==> config.mk <==
export PLATFORM = asap7
export DESIGN_NAME = hazard_fwd_ctrl
export DESIGN_NICKNAME = d
export VERILOG_FILES = /design/src/rtl/hazard_fwd_ctrl_pkg.sv /design/src/rtl/hazard_fwd_ctrl_fwd_match.sv /design/src/rtl/hazard_fwd_ctrl.sv
export SDC_FILE = /design/constraint.sdc
export NUM_CORES = 1
export LEC_CHECK = 0
export BUFFER_PORTS_ARGS = -buffer_cell BUFx2_ASAP7_75t_R
export CORE_AREA = 1 1 9 9.2
export CORNER = TC
export CTS_CLUSTER_DIAMETER = 8
export DETAILED_ROUTE_END_ITERATION = 8
export DIE_AREA = 0 0 10 10.2
export HOLD_SLACK_MARGIN = 6.0
export MAX_ROUTING_LAYER = M5
export PLACE_DENSITY = 0.68
export SLEW_MARGIN = 20
export SYNTH_ARGS = -nofsm -noshare
export SYNTH_HDL_FRONTEND = slang
export SYNTH_SLANG_ARGS = --single-unit
==> constraint.sdc <==
# times in ps, capacitances in fF
create_clock -name clk -period 740 [get_ports clk]
set_input_delay 111 -clock clk [delete_from_list [all_inputs] [get_ports clk]]
set_output_delay 111 -clock clk [all_outputs]
set_load 2 [all_outputs]
==> src/rtl/hazard_fwd_ctrl_pkg.sv <==
// rtl/hazard_fwd_ctrl_pkg.sv - shared constants, FSM states and shadow slot types
// Purpose: forward-select encodings, the zero register index, the controller
//          state enumeration and the EX/MEM/WB shadow slot layouts.
// Ports:   none (package)
package hazard_fwd_ctrl_pkg;

  localparam logic [1:0] FWD_RF    = 2'b00;
  localparam logic [1:0] FWD_EXMEM = 2'b01;
  localparam logic [1:0] FWD_MEMWB = 2'b10;

  localparam logic [4:0] REG_ZERO  = 5'd0;

  typedef enum logic [1:0] {
    ST_RUN        = 2'd0,
    ST_LOAD_STALL = 2'd1,
    ST_MEM_WAIT   = 2'd2
  } state_e;

  typedef struct packed {
    logic [4:0] rs;
    logic [4:0] rt;
    logic [4:0] dst;
    logic       we;
    logic       mr;
    logic       v;
  } ex_slot_t;

  typedef struct packed {
    logic [4:0] dst;
    logic       we;
    logic       mr;
  } mem_slot_t;

  typedef struct packed {
    logic [4:0] dst;
    logic       we;
  } wb_slot_t;

endpackage

==> src/rtl/hazard_fwd_ctrl_fwd_match.sv <==
// rtl/hazard_fwd_ctrl_fwd_match.sv - one EX operand forward select
// Purpose: picks the forwarding source for a single EX source register.
// Ports:   src_i       EX source register index
//          src_valid_i EX slot holds a live instruction
//          mem_dst_i   MEM slot destination, mem_we_i MEM slot writes
//          wb_dst_i    WB slot destination,  wb_we_i  WB slot writes
//          sel_o       2-bit operand mux select
module fwd_match
  import hazard_fwd_ctrl_pkg::*;
(
  input  logic [4:0] src_i,
  input  logic       src_valid_i,
  input  logic [4:0] mem_dst_i,
  input  logic       mem_we_i,
  input  logic [4:0] wb_dst_i,
  input  logic       wb_we_i,
  output logic [1:0] sel_o
);

  always_comb begin
    sel_o = FWD_RF;
    // MEM is checked first: it holds the younger producer, so it wins.
    if (src_valid_i) begin
      if (mem_we_i && (mem_dst_i != REG_ZERO) && (mem_dst_i == src_i)) begin
        sel_o = FWD_EXMEM;
      end else if (wb_we_i && (wb_dst_i != REG_ZERO) && (wb_dst_i == src_i)) begin
        sel_o = FWD_MEMWB;
      end
    end
  end

endmodule

==> src/rtl/hazard_fwd_ctrl.sv <==
// rtl/hazard_fwd_ctrl.sv - pipeline hazard detection and forwarding control
// Purpose: shadows the EX/MEM/WB pipeline slots, detects load-use hazards,
//          handles flush and memory-wait freeze, and drives forward selects.
// Ports:   clk, rst (sync, active-high)
//          id_valid/id_rs/id_rt/id_dst/id_regwrite/id_memread  ID stage info
//          flush     squash ID instruction, mem_busy  freeze pipeline
//          fwd_a/fwd_b  EX operand mux selects
//          stall     hold PC and IF/ID, bubble_ex  NOP into ID/EX
//          freeze    hold all pipeline registers
module hazard_fwd_ctrl
  import hazard_fwd_ctrl_pkg::*;
(
  input  logic       clk,
  input  logic       rst,
  input  logic       id_valid,
  input  logic [4:0] id_rs,
  input  logic [4:0] id_rt,
  input  logic [4:0] id_dst,
  input  logic       id_regwrite,
  input  logic       id_memread,
  input  logic       flush,
  input  logic       mem_busy,
  output logic [1:0] fwd_a,
  output logic [1:0] fwd_b,
  output logic       stall,
  output logic       bubble_ex,
  output logic       freeze
);

  state_e    state_q, state_d;
  ex_slot_t  ex_q, ex_d;
  mem_slot_t mem_q, mem_d;
  wb_slot_t  wb_q, wb_d;

  logic load_use;
  logic run_stall, run_bubble;
  state_e run_next;

  assign load_use = id_valid && ex_q.v && ex_q.we && ex_q.mr &&
                    (ex_q.dst != REG_ZERO) &&
                    ((ex_q.dst == id_rs) || (ex_q.dst == id_rt));

  // Normal (non-frozen) evaluation, shared by RUN, LOAD_STALL and the
  // first idle cycle out of MEM_WAIT. Flush outranks load-use.
  always_comb begin
    run_stall  = 1'b0;
    run_bubble = 1'b0;
    run_next   = ST_RUN;
    if (flush) begin
      run_bubble = 1'b1;
    end else if (load_use) begin
      run_stall  = 1'b1;
      run_bubble = 1'b1;
      run_next   = ST_LOAD_STALL;
    end
  end

  always_comb begin
    state_d   = ST_RUN;
    stall     = 1'b0;
    bubble_ex = 1'b0;
    freeze    = 1'b0;
    case (state_q)
      ST_MEM_WAIT: begin
        if (mem_busy) begin
          state_d = ST_MEM_WAIT;
          stall   = 1'b1;
          freeze  = 1'b1;
        end else begin
          state_d   = run_next;
          stall     = run_stall;
          bubble_ex = run_bubble;
        end
      end
      default: begin
        if (mem_busy) begin
          state_d = ST_MEM_WAIT;
          stall   = 1'b1;
          freeze  = 1'b1;
        end else begin
          state_d   = run_next;
          stall     = run_stall;
          bubble_ex = run_bubble;
        end
      end
    endcase
  end

  always_comb begin
    ex_d  = ex_q;
    mem_d = mem_q;
    wb_d  = wb_q;
    if (!mem_busy) begin
      if (bubble_ex) begin
        ex_d = '0;
      end else begin
        ex_d.rs  = id_rs;
        ex_d.rt  = id_rt;
        ex_d.dst = id_dst;
        ex_d.we  = id_regwrite && id_valid;
        ex_d.mr  = id_memread && id_valid;
        ex_d.v   = id_valid;
      end
      mem_d.dst = ex_q.dst;
      mem_d.we  = ex_q.we;
      mem_d.mr  = ex_q.mr;
      wb_d.dst  = mem_q.dst;
      wb_d.we   = mem_q.we;
    end
  end

  always_ff @(posedge clk) begin
    if (rst) begin
      state_q <= ST_RUN;
      ex_q    <= '0;
      mem_q   <= '0;
      wb_q    <= '0;
    end else begin
      state_q <= state_d;
      ex_q    <= ex_d;
      mem_q   <= mem_d;
      wb_q    <= wb_d;
    end
  end

  fwd_match u_fwd_a (
    .src_i       (ex_q.rs),
    .src_valid_i (ex_q.v),
    .mem_dst_i   (mem_q.dst),
    .mem_we_i    (mem_q.we),
    .wb_dst_i    (wb_q.dst),
    .wb_we_i     (wb_q.we),
    .sel_o       (fwd_a)
  );

  fwd_match u_fwd_b (
    .src_i       (ex_q.rt),
    .src_valid_i (ex_q.v),
    .mem_dst_i   (mem_q.dst),
    .mem_we_i    (mem_q.we),
    .wb_dst_i    (wb_q.dst),
    .wb_we_i     (wb_q.we),
    .sel_o       (fwd_b)
  );

endmodule

==> asap7_excerpts/config.mk <==
# From asap7/config.mk (excerpt)
# A value set with ?= is a default, which the design's own settings replace.
export DONT_USE_CELLS          = *x1p*_ASAP7* *xp*_ASAP7*
export DONT_USE_CELLS          += SDF* ICG*
export IO_PLACER_H             ?= M4
export IO_PLACER_V             ?= M5
export MIN_ROUTING_LAYER       ?= M2
export MIN_CLK_ROUTING_LAYER   ?= M4
export MAX_ROUTING_LAYER       ?= M7
==> asap7_excerpts/tech.lef <==
# From asap7/lef/asap7_tech_1x_201209.lef (excerpt)
LAYER M2
  TYPE ROUTING ;
  DIRECTION HORIZONTAL ;
  WIDTH 0.018 ;
  PITCH 0.045 0.036 ;
END M2
LAYER M3
  TYPE ROUTING ;
  DIRECTION VERTICAL ;
  PITCH 0.036 ;
  WIDTH 0.018 ;
END M3
LAYER M4
  TYPE ROUTING ;
  DIRECTION HORIZONTAL ;
  PITCH 0.048 ;
  WIDTH 0.024 ;
END M4
LAYER M5
  TYPE ROUTING ;
  DIRECTION VERTICAL ;
  PITCH 0.048 ;
  WIDTH 0.024 ;
END M5
LAYER M6
  TYPE ROUTING ;
  DIRECTION HORIZONTAL ;
  PITCH 0.064 ;
  WIDTH 0.032 ;
END M6
LAYER M7
  TYPE ROUTING ;
  DIRECTION VERTICAL ;
  PITCH 0.064 ;
  WIDTH 0.032 ;
  TYPE ROUTING ;
  DIRECTION VERTICAL ;
END M7
# From asap7/lef/asap7sc7p5t_28_R_1x_220121a.lef (excerpt)
SITE asap7sc7p5t
  CLASS CORE ;
  SIZE 0.054 BY 0.270 ;
END asap7sc7p5t
==> asap7_excerpts/setRC.tcl <==
# From asap7/setRC.tcl (excerpt)
# Resistance in kohm and capacitance in fF, per um of wire. Final timing uses extracted values instead.
set_layer_rc -layer M2 -resistance 4.62311E-02 -capacitance 1.84542E-01
set_layer_rc -layer M3 -resistance 3.63251E-02 -capacitance 1.53955E-01
set_layer_rc -layer M4 -resistance 2.03083E-02 -capacitance 1.89434E-01
set_layer_rc -layer M5 -resistance 1.93005E-02 -capacitance 1.71593E-01
set_layer_rc -layer M6 -resistance 1.18619E-02 -capacitance 1.76146E-01
set_layer_rc -layer M7 -resistance 1.25311E-02 -capacitance 1.47030E-01
set_wire_rc -signal -resistance 3.23151E-02 -capacitance 1.73323E-01
set_wire_rc -clock -resistance 5.13971E-02 -capacitance 1.44549E-01
==> asap7_excerpts/cells.lib <==
/* Excerpt of the cell library that the flow read, with its values unchanged. It holds, for a
   selection of cell families, the type with the most total area after synthesis of run 1. It also
   covers part of the worst setup path after synthesis of run 1. Some of that path's arcs have their
   delay table, with only the index points near the path's slews and loads. Of an arc's conditions,
   only those that set its delay on the path are kept. The other tables are samples, cut to their
   first index points. Units and nominal conditions, the same in each file, are given once. Other
   cells, attributes and tables are omitted. */
/* asap7/lib/NLDM/asap7sc7p5t_AO_RVT_TT_nldm_211120.lib.gz */
library (asap7sc7p5t_AO_RVT_TT_nldm_211120) {
  delay_model : table_lookup;
  capacitive_load_unit (1,ff);
  leakage_power_unit : "1pW";
  time_unit : "1ps";
  voltage_unit : "1V";
  input_threshold_pct_fall : 50;
  input_threshold_pct_rise : 50;
  nom_temperature : 25;
  nom_voltage : 0.7;
  output_threshold_pct_fall : 50;
  output_threshold_pct_rise : 50;
  slew_lower_threshold_pct_fall : 10;
  slew_lower_threshold_pct_rise : 10;
  slew_upper_threshold_pct_fall : 90;
  slew_upper_threshold_pct_rise : 90;
  operating_conditions (PVT_0P7V_25C) {
    process : 1;
    temperature : 25;
    voltage : 0.7;
  }
  lu_table_template (delay_template_7x7_x1) {
    variable_1 : input_net_transition;
    variable_2 : total_output_net_capacitance;
  }
  cell (AO21x2_ASAP7_75t_R) {
    area : 0.10206;
    pin (Y) {
      direction : output;
      function : "(A1 * A2) + (B)";
      max_capacitance : 92.16;
      timing () {
        related_pin : "A1";
        timing_sense : positive_unate;
        timing_type : combinational;
        cell_fall (delay_template_7x7_x1) {
          index_1 ("5, 10, 20, 40");
          index_2 ("2.88, 5.76, 11.52");
          values ( \
            "27.7812, 33.5188, 43.5906", \
            "29.1681, 34.9186, 45.0047", \
            "32.4551, 38.2093, 48.3022", \
            "38.66, 44.4161, 54.5548" \
          );
        }
      }
    }
    pin (A1) {
      direction : input;
      capacitance : 0.556339;
      rise_capacitance : 0.556339;
      fall_capacitance : 0.548766;
    }
    pin (A2) {
      direction : input;
      capacitance : 0.5718;
      rise_capacitance : 0.5718;
      fall_capacitance : 0.571398;
    }
    pin (B) {
      direction : input;
      capacitance : 0.572446;
      rise_capacitance : 0.565206;
      fall_capacitance : 0.572446;
    }
  }
  cell (AO32x1_ASAP7_75t_R) {
    area : 0.11664;
    leakage_power () {
      value : 118.948;
    }
    pin (Y) {
      direction : output;
      function : "(A1 * A2 * A3) + (B1 * B2)";
      max_capacitance : 46.08;
    }
    pin (A1) {
      direction : input;
      capacitance : 0.502399;
      rise_capacitance : 0.498511;
      fall_capacitance : 0.502399;
    }
    pin (A2) {
      direction : input;
      capacitance : 0.416872;
      rise_capacitance : 0.416872;
      fall_capacitance : 0.413182;
    }
    pin (A3) {
      direction : input;
      capacitance : 0.465327;
      rise_capacitance : 0.465327;
      fall_capacitance : 0.461051;
    }
    pin (B1) {
      direction : input;
      capacitance : 0.443051;
      rise_capacitance : 0.443051;
      fall_capacitance : 0.443037;
    }
    pin (B2) {
      direction : input;
      capacitance : 0.401133;
      rise_capacitance : 0.401133;
      fall_capacitance : 0.395474;
    }
  }
}
/* asap7/lib/NLDM/asap7sc7p5t_INVBUF_RVT_TT_nldm_220122.lib.gz */
library (asap7sc7p5t_INVBUF_RVT_TT_nldm_211120) {
  lu_table_template (delay_template_7x7_x1) {
    variable_1 : input_net_transition;
    variable_2 : total_output_net_capacitance;
  }
  cell (BUFx6f_ASAP7_75t_R) {
    area : 0.1458;
    pin (Y) {
      direction : output;
      function : "A";
      max_capacitance : 184.32;
      timing () {
        related_pin : "A";
        timing_sense : positive_unate;
        timing_type : combinational;
        cell_fall (delay_template_7x7_x1) {
          index_1 ("10, 20, 40");
          index_2 ("2.88, 5.76");
          values ( \
            "17.6858, 19.9362", \
            "21.2604, 23.4789", \
            "27.2737, 29.6023" \
          );
        }
      }
    }
    pin (A) {
      direction : input;
      capacitance : 1.20287;
      rise_capacitance : 1.20169;
      fall_capacitance : 1.20287;
    }
  }
}
/* asap7/lib/NLDM/asap7sc7p5t_OA_RVT_TT_nldm_211120.lib.gz */
library (asap7sc7p5t_OA_RVT_TT_nldm_211120) {
  lu_table_template (delay_template_7x7_x1) {
    variable_1 : input_net_transition;
    variable_2 : total_output_net_capacitance;
  }
  cell (OAI21x1_ASAP7_75t_R) {
    area : 0.11664;
    pin (Y) {
      direction : output;
      function : "(!A1 * !A2) + (!B)";
      max_capacitance : 46.08;
      timing () {
        related_pin : "A2";
        timing_sense : negative_unate;
        timing_type : combinational;
        cell_rise (delay_template_7x7_x1) {
          index_1 ("10, 20");
          index_2 ("1.44, 2.88");
          values ( \
            "14.5349, 20.1832", \
            "17.2087, 22.8561" \
          );
        }
      }
    }
    pin (A1) {
      direction : input;
      capacitance : 1.1124;
      rise_capacitance : 1.1124;
      fall_capacitance : 1.09705;
    }
    pin (A2) {
      direction : input;
      capacitance : 0.952497;
      rise_capacitance : 0.952497;
      fall_capacitance : 0.952422;
    }
    pin (B) {
      direction : input;
      capacitance : 1.25069;
      rise_capacitance : 1.24855;
      fall_capacitance : 1.25069;
    }
  }
}
/* asap7/lib/NLDM/asap7sc7p5t_SEQ_RVT_TT_nldm_220123.lib */
library (asap7sc7p5t_SEQ_RVT_TT_nldm_220123) {
  power_lut_template (passive_power_template_7x1) {
    variable_1 : input_transition_time;
  }
  cell (DFFHQNx1_ASAP7_75t_R) {
    area : 0.2916;
    leakage_power () {
      value : 229.737;
    }
    pin (QN) {
      direction : output;
      function : "IQN";
      max_capacitance : 46.08;
    }
    pin (CLK) {
      direction : input;
      capacitance : 0.474736;
      rise_capacitance : 0.474467;
      fall_capacitance : 0.474736;
      internal_power () {
        when : "(!D * !QN)";
        fall_power (passive_power_template_7x1) {
          index_1 ("5, 10");
          values ( \
            "0.573837, 0.570405" \
          );
        }
      }
    }
    pin (D) {
      direction : input;
      capacitance : 0.558822;
      rise_capacitance : 0.558822;
      fall_capacitance : 0.555706;
    }
    ff (IQN,IQNN) {
      clocked_on : "CLK";
      next_state : "!D";
    }
  }
}
/* asap7/lib/NLDM/asap7sc7p5t_SIMPLE_RVT_TT_nldm_211120.lib.gz */
library (asap7sc7p5t_SIMPLE_RVT_TT_nldm_211120) {
  lu_table_template (delay_template_7x7_x1) {
    variable_1 : input_net_transition;
    variable_2 : total_output_net_capacitance;
  }
  cell (AND3x1_ASAP7_75t_R) {
    area : 0.08748;
    leakage_power () {
      value : 100.76;
    }
    pin (Y) {
      direction : output;
      function : "(A * B * C)";
      max_capacitance : 46.08;
    }
    pin (A) {
      direction : input;
      capacitance : 0.589755;
      rise_capacitance : 0.589102;
      fall_capacitance : 0.589755;
    }
    pin (B) {
      direction : input;
      capacitance : 0.553015;
      rise_capacitance : 0.553015;
      fall_capacitance : 0.541101;
    }
    pin (C) {
      direction : input;
      capacitance : 0.55229;
      rise_capacitance : 0.55229;
      fall_capacitance : 0.539277;
    }
  }
  cell (OR5x1_ASAP7_75t_R) {
    area : 0.11664;
    pin (Y) {
      direction : output;
      function : "(A) + (B) + (C) + (D) + (E)";
      max_capacitance : 46.08;
      timing () {
        related_pin : "D";
        timing_sense : positive_unate;
        timing_type : combinational;
        cell_fall (delay_template_7x7_x1) {
          index_1 ("5, 10");
          index_2 ("0.72, 1.44");
          values ( \
            "44.6908, 49.2115", \
            "45.8259, 50.3696" \
          );
        }
      }
    }
    pin (A) {
      direction : input;
      capacitance : 0.516661;
      rise_capacitance : 0.516661;
      fall_capacitance : 0.515297;
    }
    pin (B) {
      direction : input;
      capacitance : 0.469667;
      rise_capacitance : 0.458156;
      fall_capacitance : 0.469667;
    }
    pin (C) {
      direction : input;
      capacitance : 0.468006;
      rise_capacitance : 0.456165;
      fall_capacitance : 0.468006;
    }
    pin (D) {
      direction : input;
      capacitance : 0.468636;
      rise_capacitance : 0.457041;
      fall_capacitance : 0.468636;
    }
    pin (E) {
      direction : input;
      capacitance : 0.505944;
      rise_capacitance : 0.493509;
      fall_capacitance : 0.505944;
    }
  }
  cell (XNOR2x2_ASAP7_75t_R) {
    area : 0.16038;
    leakage_power () {
      value : 236.537;
    }
    pin (Y) {
      direction : output;
      function : "(A * B) + (!A * !B)";
      max_capacitance : 92.16;
      timing () {
        related_pin : "B";
        timing_sense : negative_unate;
        timing_type : combinational;
        when : "!A";
        cell_fall (delay_template_7x7_x1) {
          index_1 ("5, 10, 20");
          index_2 ("1.44, 2.88");
          values ( \
            "34.1295, 37.7838", \
            "35.6131, 39.2336", \
            "38.2382, 41.883" \
          );
        }
      }
    }
    pin (A) {
      direction : input;
      capacitance : 0.972655;
      rise_capacitance : 0.968393;
      fall_capacitance : 0.972655;
    }
    pin (B) {
      direction : input;
      capacitance : 0.940348;
      rise_capacitance : 0.940348;
      fall_capacitance : 0.83577;
    }
  }
}
# Use of the excerpt's cells after synthesis of run 1
# cell count area_um2
set synth_cell_usage {}
lappend synth_cell_usage {DFFHQNx1 30 8.748}
lappend synth_cell_usage {XNOR2x2 19 3.047}
lappend synth_cell_usage {AO32x1 15 1.750}
lappend synth_cell_usage {AND3x1 18 1.575}
lappend synth_cell_usage {OR5x1 3 0.350}
lappend synth_cell_usage {BUFx6f 1 0.146}
lappend synth_cell_usage {OAI21x1 1 0.117}
lappend synth_cell_usage {AO21x2 1 0.102}
lappend synth_cell_usage {{other types (17)} 98 8.777}
lappend synth_cell_usage {{all cells} 186 24.611}

# Cell delays on the worst setup path before layout of run 1
# OpenSTA, ideal clock, no wires.
dict set report synth_launch {
  path_type {in2out}
  port_arrival_ps 111.0
}
# cell pins edges input_slew_ps output_load_fF cell_delay_ps t_out_ps
set synth_path_arcs {}
lappend synth_path_arcs {XNOR2x2 {B -> Y} {rise -> fall} 0.0 0.47 30.2 141.2}
lappend synth_path_arcs {OR5x1 {D -> Y} {fall -> fall} 9.0 1.14 48.2 189.4}
lappend synth_path_arcs {AO21x2 {A1 -> Y} {fall -> fall} 19.4 4.75 36.0 225.4}
lappend synth_path_arcs {BUFx6f {A -> Y} {fall -> fall} 22.1 5.56 24.0 249.4}
lappend synth_path_arcs {OAI21x1 {A2 -> Y} {fall -> rise} 11.3 2.00 17.1 266.4}
dict set report synth_path_end {
  arrival_time_ps 266.4
  t_required_ps 629.0
  path_slack_ps 362.6
}

==> results.tsv, run 1 <==
stage	metric	value	unit
grt	grt.overflow.total	0	
routing	drtIter0Drc	32	
clock_tree	cts_tree	built	
clock_tree	cts_buffer_depth	2	
critical_path	crit_buf_inv	3	
timing	fin_skew	4.43	ps
layout	drive_above_1_share	0.386	
layout	final_nets	231	
logic_synthesis	synthAdderAreaFrac	0	
routing	viasPerCell	6.15	
grt	track_usage	0.0737	
timing	worstMarginPinSlew	175	ps
routing	wl_m4	30	µm
logic_synthesis	synth-simple-area-share	0.180	
clock_tree	ctsHoldBuffers	0	
critical_path	cp_slowest_stage_delay	98	ps
timing	holdWs	79.2	ps
min_path	hp-class	register to register	
routing	drtAntennaViolNets	0	
place	routabilityCongestion	0.539	
critical_path	path_class	input pin to output port	
critical_path	path_max_fanout	46	
timing	max_freq	2210	MHz
floorplanning	coreArea	64.3	µm²
critical_path	critical-path-slowest-cell	INVx1	
layout	fin_area	28.2	µm²
logic_synthesis	synth_area_leader_cell	DFFHQNx1	
grt	grt_pass1_wl	727	µm
critical_path	crit_family	buffers and inverters	
routing	wl_per_cell	1.64	µm
timing	hold_viol	0	
logic_synthesis	ys_ff_latch	30	
critical_path	worstPathRequired	629	ps
place	place.detailed.hpwl	332	µm
floorplanning	dieArea	102	µm²
logic_synthesis	synth_nets	208	
logic_synthesis	synth_compound_area_frac	0.180	
place	io_buffers	28	
layout	fillers	355	
layout	layout.cells.non_filler	270	
layout	num_antenna_cells	0	
layout	area_growth	14.6	%
logic_synthesis	synth_comb_area_leader	XOR/XNOR gates	
clock_tree	cts.repair.resized	0	
grt	grt_max_degree	47	
logic_synthesis	ys_types	25	
critical_path	cp-start-kind	input pin	
routing	drc	0	
clock_tree	postCtsSetupBuffers	0	
layout	final_cell_mix	BUFx2 (34), DFFHQNx1 (30), INVx1 (28)	
routing	detail_route.first_pass.iterations	3	
floorplanning	fp.dieH	10.2	µm
critical_path	crit_chain	BUFx2 -> INVx1 -> OAI21x1 -> BUFx2	
power	leakagePower	22.0	nW
timing	finalSetupViolCount	0	
timing	slew_violations	0	
floorplanning	rows	30	
logic_synthesis	synthCells	186	
logic_synthesis	syn_avg_cell_area	0.132	µm²
clock_tree	cts_buffers	5	
flow_run	drv_cap	0	
grt	grt_pass1_vias	1585	
clock_tree	clk_pin_slew	28	ps
critical_path	crit_top_cell	BUFx2	
logic_synthesis	synth_warnings	1	
layout	layout.cells.most_common	BUFx2	
clock_tree	cts_max_level	2	
timing	fin_setup_tns	0	ps
critical_path	ff2ff_setup_slack	479	ps
power	p_per_area	3730	mW/mm²
logic_synthesis	synth_top_cell_area_share	0.355	
floorplanning	io_pins	29	
routing	wl_m3	215	µm
logic_synthesis	synth-seq-area-share	0.355	
routing	vias	1661	
floorplanning	start_util	0.383	
timing	min_period	453	ps
timing	relSlewSlack	0.454	
status	status	complete, no violations	
routing	m2_length	183	µm
clock_tree	clk_latency	51	ps
clock_tree	cts_root_buf	BUFx2	
floorplanning	die_x	10	µm
place	post_dp_cell_area	27.5	µm²
logic_synthesis	synthTopCellsByArea	DFFHQNx1 (36%), XNOR2x2 (12%), AO32x1 (7.1%), XOR2x2 (6.5%), AND3x1 (6.4%)	
critical_path	crit_arrival	342	ps
place	dp.cells	262	
timing	final.period_utilization	0.612	
routing	wl	444	µm
logic_synthesis	syn_area	24.6	µm²
power	ir_worst_vdd	0.000861	V
timing	grt_setup_unrepaired	false	
clock_tree	clkSinkCount	30	
critical_path	cp-end-kind	output port	
layout	finalCoreUtilization	0.439	
logic_synthesis	synth-xor-area-share	0.196	
per-stage QoR:
step	power, mW	worst slack, ps
5_1_grt	0.108	275
3_5_place_dp	0.0745	288
2_1_floorplan	0.0708	363
4_1_cts	0.106	287
6_report	0.105	287
3_3_place_gp	0.0743	291
kinds of logic (layout without fill, tap and decap cells):
kind of cell,Yosys count,in the layout
flip-flops,30,30
AND/OR/NAND/NOR,48,48
buffers and inverters,40,64
AO/OA/AOI/OAI,38,38
XOR/XNOR,30,30
final cells by class:
cell class | count | area (µm²) | area share
sequential | 30 | 8.75 | 0.310
clock buffer | 8 | 0.758 | 0.0269
inverter | 28 | 1.22 | 0.0434
timing repair buffer | 28 | 2.04 | 0.0724
tap | 60 | 1.75 | 0.0620
multi-input combinational | 116 | 13.7 | 0.485
path summary, 6_finish.rpt:
check / from / endpoint / cells past startpoint
max: mem_busy / stall / 4
min: ex_q[2]$_SDFFE_PP0N_ / mem_q[1]$_SDFFE_PP0N_ / 2
max reg2reg: ex_q[7]$_SDFFE_PP0N_ / ex_q[6]$_SDFFE_PP0N_ / 4
min reg2reg: ex_q[2]$_SDFFE_PP0N_ / mem_q[1]$_SDFFE_PP0N_ / 2
synthesized netlist by cell type (all sizes together):
master	instances
OR5	3
AO22	3
NOR2	3
AND5	1
AOI21	1
OR4	2
OA211	12
AND4	6
XOR2	10
BUF	12
AND2	1
AOI211	1
DFFHQN	30
AO21	3
OAI21	1
OR3	2
AND3	18
INV	28
XNOR2	20
NAND2	12
AO32	15
OA21	2
power by group:
| part | switching [mW] | internal [mW] | leakage (nW) |
|---|---|---|---|
| clock | 0.0167 | 0.0163 | 0.853 |
| combinational | 0.00730 | 0.0115 | 14.5 |
| sequential | 0.00325 | 0.0503 | 6.71 |
| total | 0.0272 | 0.0781 | 22.0 |
tightest hold or removal path: cells and delay by family (launching register included):
kind / cells / cell delay (ps)
AO/OA/AOI/OAI: 1 / 31
buffers and inverters: 1 / 11
flip-flops: 1 / 55
metal layers:
layer / global-route usage / up-vias / part of all wire
M3: 0.110 / 78 / 0.48
M4: 0.0228 / 17 / 0.068
M1: - / 693 / -
M5: 0.0176 / 0 / 0.034
M2: 0.125 / 873 / 0.41
M7: - / - / 0
M6: - / 0 / 0
registers in the layout (all words and copies together) (netlist names):
signal	count
ex_q	18
mem_q	6
wb_q	6
(Power assumes the default switching activity.)
==> run 2: changes to the inputs <==
Clock period 740 ps to 470 ps, I/O delays scaled along.
==> results.tsv, run 2 (synthesis results as in run 1) <==
stage	metric	value	unit	change
layout	num_antenna_cells	0		unchanged
timing	slew_violations	0		unchanged
place	routabilityCongestion	0.556		was 0.539
clock_tree	cts_buffer_depth	2		unchanged
min_path	hp-class	input pin to register		was register to register
clock_tree	clk_pin_slew	27	ps	was 28 ps
clock_tree	postCtsSetupBuffers	0		unchanged
clock_tree	ctsHoldBuffers	0		unchanged
grt	track_usage	0.0751		was 0.0737
floorplanning	fp.dieH	10.2	µm	unchanged
layout	largest_reg_flops	18		unchanged
grt	busiest_layer	M2		unchanged
power	combPwrFrac	0.194		was 0.179
floorplanning	start_util	0.383		unchanged
timing	relSlewSlack	0.493		was 0.454
grt	use_m3	0.110		about the same
timing	min_period	379	ps	
clock_tree	cts_tree	built		unchanged
floorplanning	dieArea	102	µm²	unchanged
critical_path	cp-end-kind	output port		unchanged
grt	grt_util_m2	0.130		was 0.125
routing	vias	1692		was 1661
floorplanning	coreArea	64.3	µm²	unchanged
routing	wl	452	µm	was 444 µm
layout	top_regs	ex_q: 18 flops, mem_q: 6 flops, wb_q: 6 flops		unchanged
clock_tree	cts_max_level	2		unchanged
routing	drtAntennaViolNets	0		unchanged
layout	layout.cells.most_common	BUFx2		unchanged
power	ir_worst_vdd	0.00109	V	was 0.000861 V
clock_tree	clk_latency	49	ps	was 51 ps
place	io_buffers	28		unchanged
grt	grt_max_degree	46		was 47
power	clkPwrFrac	0.256		was 0.312
floorplanning	rows	30		unchanged
layout	area_growth	14.0	%	was 14.6%
routing	drc	0		unchanged
power	seqPwrFrac	0.550		was 0.509
layout	final_nets	232		was 231
flow_run	drv_cap	0		unchanged
power	p_sw	0.0410	mW	was 0.0272 mW
timing	worstMarginPinSlew	162	ps	was 175 ps
clock_tree	cts.repair.resized	0		unchanged
routing	wl_per_cell	1.67	µm	was 1.64 µm
layout	fin_area	28.1	µm²	was 28.2 µm²
grt	grt.overflow.total	0		unchanged
power	power.internal	0.112	mW	was 0.0781 mW
layout	largest-register	ex_q		unchanged
power	p_per_area	5470	mW/mm²	was 3730 mW/mm²
critical_path	crit_arrival	308	ps	was 342 ps
critical_path	cp-start-kind	register		was input pin
critical_path	worstPathRequired	400	ps	was 629 ps
clock_tree	clkSinkCount	30		unchanged
routing	viasPerCell	6.27		was 6.15
timing	final.period_utilization	0.806		
floorplanning	die_x	10	µm	unchanged
timing	hold_viol	0		unchanged
routing	drtIter0Drc	63		was 32
timing	max_freq	2640	MHz	
grt	use_m4	0.0168		was 0.0228
place	post_dp_cell_area	27.5	µm²	about the same
timing	fin_setup_tns	0	ps	unchanged
layout	drive_above_1_share	0.386		unchanged
critical_path	path_max_fanout	18		was 46
power	leakagePower	21.8	nW	was 22.0 nW
floorplanning	io_pins	29		unchanged
power	swShare	0.267		was 0.258
layout	fillers	340		was 355
routing	detail_route.first_pass.iterations	3		unchanged
status	status	complete, no violations		unchanged
timing	fin_skew	3.51	ps	was 4.43 ps
place	place.detailed.hpwl	340	µm	was 332 µm
timing	grt_setup_unrepaired	false		unchanged
critical_path	path_class	register to output port		was input pin to output port
grt	grt_pass1_vias	1608		was 1585
layout	final_cell_mix	BUFx2 (35), DFFHQNx1 (30), INVx1 (28)		was BUFx2 (34), DFFHQNx1 (30), INVx1 (28)
clock_tree	cts_buffers	5		unchanged
timing	finalSetupViolCount	0		unchanged
clock_tree	cts_root_buf	BUFx2		unchanged
grt	grt_pass1_wl	731	µm	was 727 µm
==> run 2: cell count changes in the layout (fill, tap and decap cells not counted) <==
cell    previous run  this run
BUFx4f             1         0
BUFx3              0         1
BUFx2             34        35
BUFx10             1         0
==> run 2: power by group through the flow <==
stage          clock network (mW)  logic (mW)  registers [mW]
6_report                   0.0393      0.0298          0.0844
5_1_grt                    0.0421      0.0312          0.0847
4_1_cts                    0.0398      0.0299          0.0845
3_5_place_dp                    0      0.0298          0.0876
3_3_place_gp                    0      0.0296          0.0876
2_1_floorplan                   0      0.0248          0.0867
==> run 2: per-layer routing <==
metal	routed length, µm	vias to the layer above
M1	-	694
M5	17	0
M4	27	16
M7	0	-
M6	0	0
M2	194	902
M3	212	80
==> run 2: area by class of cell <==
cell class	count	area [µm²]	area share
Sequential cell	30	8.75	0.312
Multi-Input combinational cell	116	13.7	0.488
Clock buffer	7	0.510	0.0182
Timing Repair Buffer	29	2.13	0.0759
Inverter	28	1.22	0.0437
Tap cell	60	1.75	0.0624
==> run 2: final timing paths <==
kind	cells past startpoint	startpoint	slack, ps	end
max	5	ex_q[4]$_SDFFE_PP0N_	91	bubble_ex
min	3	id_dst[3]	52	ex_q[6]$_SDFFE_PP0N_
max reg2reg	4	ex_q[4]$_SDFFE_PP0N_	210	ex_q[7]$_SDFFE_PP0N_
min reg2reg	2	ex_q[2]$_SDFFE_PP0N_	80	mem_q[1]$_SDFFE_PP0N_
==> run 2: critical path, cell delays in order, from the launching register on <==
cell and delay (ps):
DFFHQNx1 72, XNOR2x2 42, OR5x1 49, AO21x2 49, AOI21x1 18, BUFx2 26
==> run 2: stage by stage <==
| stage | hold slack, ps | setup slack [ps] | utilization | total power [mW] | std cells |
|---|---|---|---|---|---|
| 6_report | 51.5 | 91.3 | 0.436 | 0.154 | 270 |
| 4_1_cts | 49.9 | 89.4 | 0.436 | 0.154 | 270 |
| 3_3_place_gp | 81.3 | 134 | 0.428 | 0.117 | 263 |
| 3_5_place_dp | 81.3 | 134 | 0.428 | 0.117 | 263 |
| 2_1_floorplan | 76.8 | 174 | - | 0.112 | 186 |
| 5_1_grt | 48.9 | 82.5 | 0.436 | 0.158 | 270 |
==> run 3: changes to the inputs <==
Settings changed: PLACE_DENSITY 0.68 to 0.7.
Clock period 470 ps to 304 ps, I/O delays scaled along.
==> results.tsv, run 3 (synthesis results as in run 1) <==
stage	metric	value	unit	change
routing	detail_route.first_pass.iterations	3		unchanged
critical_path	path_class	register to output port		unchanged
power	seqPwrFrac	0.499		was 0.550
clock_tree	cts_tree	built		unchanged
timing	hold_viol	0		unchanged
timing	max_freq	3060	MHz	
layout	largest_reg_flops	18		unchanged
timing	fin_skew	4.43	ps	was 3.51 ps
critical_path	cp-end-kind	output port		unchanged
power	power	0.260	mW	was 0.154 mW
layout	final_nets	243		was 232
floorplanning	start_util	0.383		unchanged
grt	grt_pass1_wl	787	µm	was 731 µm
power	ir_worst_vdd	0.00178	V	was 0.00109 V
routing	vias	1783		was 1692
floorplanning	coreArea	64.3	µm²	unchanged
floorplanning	die_x	10	µm	unchanged
power	p_sw	0.0669	mW	was 0.0410 mW
clock_tree	cts_buffers	5		unchanged
power	leakagePower	24.2	nW	was 21.8 nW
grt	grt.overflow.total	0		unchanged
floorplanning	rows	30		unchanged
routing	wl	483	µm	was 452 µm
layout	largest-register	ex_q		unchanged
grt	grt_max_degree	46		unchanged
layout	top_regs	ex_q: 18 flops, mem_q: 6 flops, wb_q: 6 flops		unchanged
clock_tree	cts_buffer_depth	2		unchanged
place	dp_slack	34.1	ps	was 134 ps
power	clkPwrFrac	0.306		was 0.256
place	place.detailed.hpwl	361	µm	was 340 µm
timing	relSlewSlack	0.581		was 0.493
layout	layout.cells.non_filler	282		was 270
clock_tree	ctsHoldBuffers	0		unchanged
floorplanning	fp.dieH	10.2	µm	unchanged
clock_tree	clk_latency	51	ps	was 49 ps
flow_run	drv_cap	0		unchanged
routing	wl_per_cell	1.71	µm	was 1.67 µm
routing	drtAntennaViolNets	0		unchanged
place	dp.cells	266		was 263
critical_path	worstPathRequired	258	ps	was 400 ps
layout	ff_latch_area	8.75	µm²	unchanged
layout	fillers	332		was 340
min_path	hp-class	input pin to register		unchanged
clock_tree	clkSinkCount	30		unchanged
status	status	finished with violations		was complete, no violations
timing	final.period_utilization	1.07		
routing	viasPerCell	6.32		was 6.27
critical_path	cp-start-kind	register		unchanged
timing	min_period	327	ps	
layout	finalCoreUtilization	0.456		was 0.436
grt	grt_pass1_vias	1680		was 1608
power	combPwrFrac	0.195		was 0.194
floorplanning	dieArea	102	µm²	unchanged
grt	track_usage	0.0804		was 0.0751
timing	setup_ws	-22.6	ps	was 91.3 ps
routing	drc	0		unchanged
layout	final_cell_mix	DFFHQNx1 (30), INVx1 (28), BUFx2 (28)		was BUFx2 (35), DFFHQNx1 (30), INVx1 (28)
timing	finalSetupViolCount	5		was 0
timing	slew_violations	0		unchanged
power	power.internal	0.193	mW	was 0.112 mW
timing	holdWs	25.3	ps	was 51.5 ps
layout	num_antenna_cells	0		unchanged
status	violations	negative setup slack		
place	io_buffers	28		unchanged
clock_tree	cts_max_level	2		unchanged
power	swShare	0.258		was 0.267
timing	grt_setup_unrepaired	true		was false
layout	drive_above_1_share	0.419		was 0.386
timing	worstMarginPinSlew	134	ps	was 162 ps
layout	layout.cells.most_common	DFFHQNx1		was BUFx2
clock_tree	clk_pin_slew	29	ps	was 27 ps
clock_tree	cts_root_buf	BUFx2		unchanged
critical_path	path_max_fanout	4		was 18
place	routabilityCongestion	0.584		was 0.556
layout	multiInputGateArea	13.7	µm²	unchanged
routing	drtIter0Drc	50		was 63
critical_path	crit_arrival	281	ps	was 308 ps
layout	area_growth	19.3	%	was 14.0%
floorplanning	io_pins	29		unchanged
power	p_per_area	8850	mW/mm²	was 5470 mW/mm²
[run 3: cell types whose count changed in the layout (fill, tap and decap cells not counted), sizes merged]
cell and delta:
BUF +12
[run 3: cell type report]
type,instances,share of cell area
Clock buffer,8,0.0258
Inverter,28,0.0417
Multi-Input combinational cell,116,0.466
Sequential cell,30,0.298
Tap cell,60,0.0596
Timing Repair Buffer,40,0.108
[run 3: per-layer routing]
| layer | track usage | routed length [µm] | vias up |
|---|---|---|---|
| M6 | - | 0 | 0 |
| M1 | - | - | 717 |
| M7 | - | 0 | - |
| M4 | 0.0220 | 35 | 18 |
| M3 | 0.117 | 229 | 82 |
| M2 | 0.140 | 199 | 966 |
| M5 | 0.0219 | 18 | 0 |
[run 3: path summary, 6_finish.rpt]
check                                      startpoint               endpoint  slack (ps)  cells after the start
worst min register to register  ex_q[13]$_SDFFE_PP0N_  ex_q[13]$_SDFFE_PP0N_          80                      2
worst max register to register   ex_q[6]$_SDFFE_PP0N_   ex_q[5]$_SDFFE_PP0N_          36                      5
worst min-delay path                        id_dst[3]   ex_q[6]$_SDFFE_PP0N_          25                      3
worst max-delay path             ex_q[6]$_SDFFE_PP0N_                  stall         -23                      5
[run 3: per-stage QoR]
step / setup TNS (ps) / instance area, µm²
final: -59.0 / 29.3
after global routing: -110 / 29.3
after CTS: -65.6 / 29.3
after detailed placement: 0 / 27.8
after global placement: 0 / 27.8
after floorplan: 0 / 24.6
[run 3: what timing repair did]
action	4_1_cts	5_1_grt
setup buffers	7	1
gates resized for setup	6	0
pin swaps	10	4
setup endpoints to repair	6	6
endpoints found under the hold margin	0	0
[run 3: critical path, cell delays in order, from the launching register on]
cell and delay (ps):
DFFHQNx1 71, XNOR2x2 41, OR5x1 48, AO21x2 32, OAI21x1 13, BUFx3 23
[run 3: power by group through the flow]
| stage | clock network (mW) | registers, mW | logic [mW] |
|---|---|---|---|
| after CTS | 0.0796 | 0.130 | 0.0501 |
| after global placement | 0 | 0.135 | 0.0469 |
| after detailed placement | 0 | 0.135 | 0.0473 |
| final | 0.0795 | 0.130 | 0.0505 |
| after floorplan | 0 | 0.134 | 0.0383 |
| after global routing | 0.0836 | 0.130 | 0.0525 |
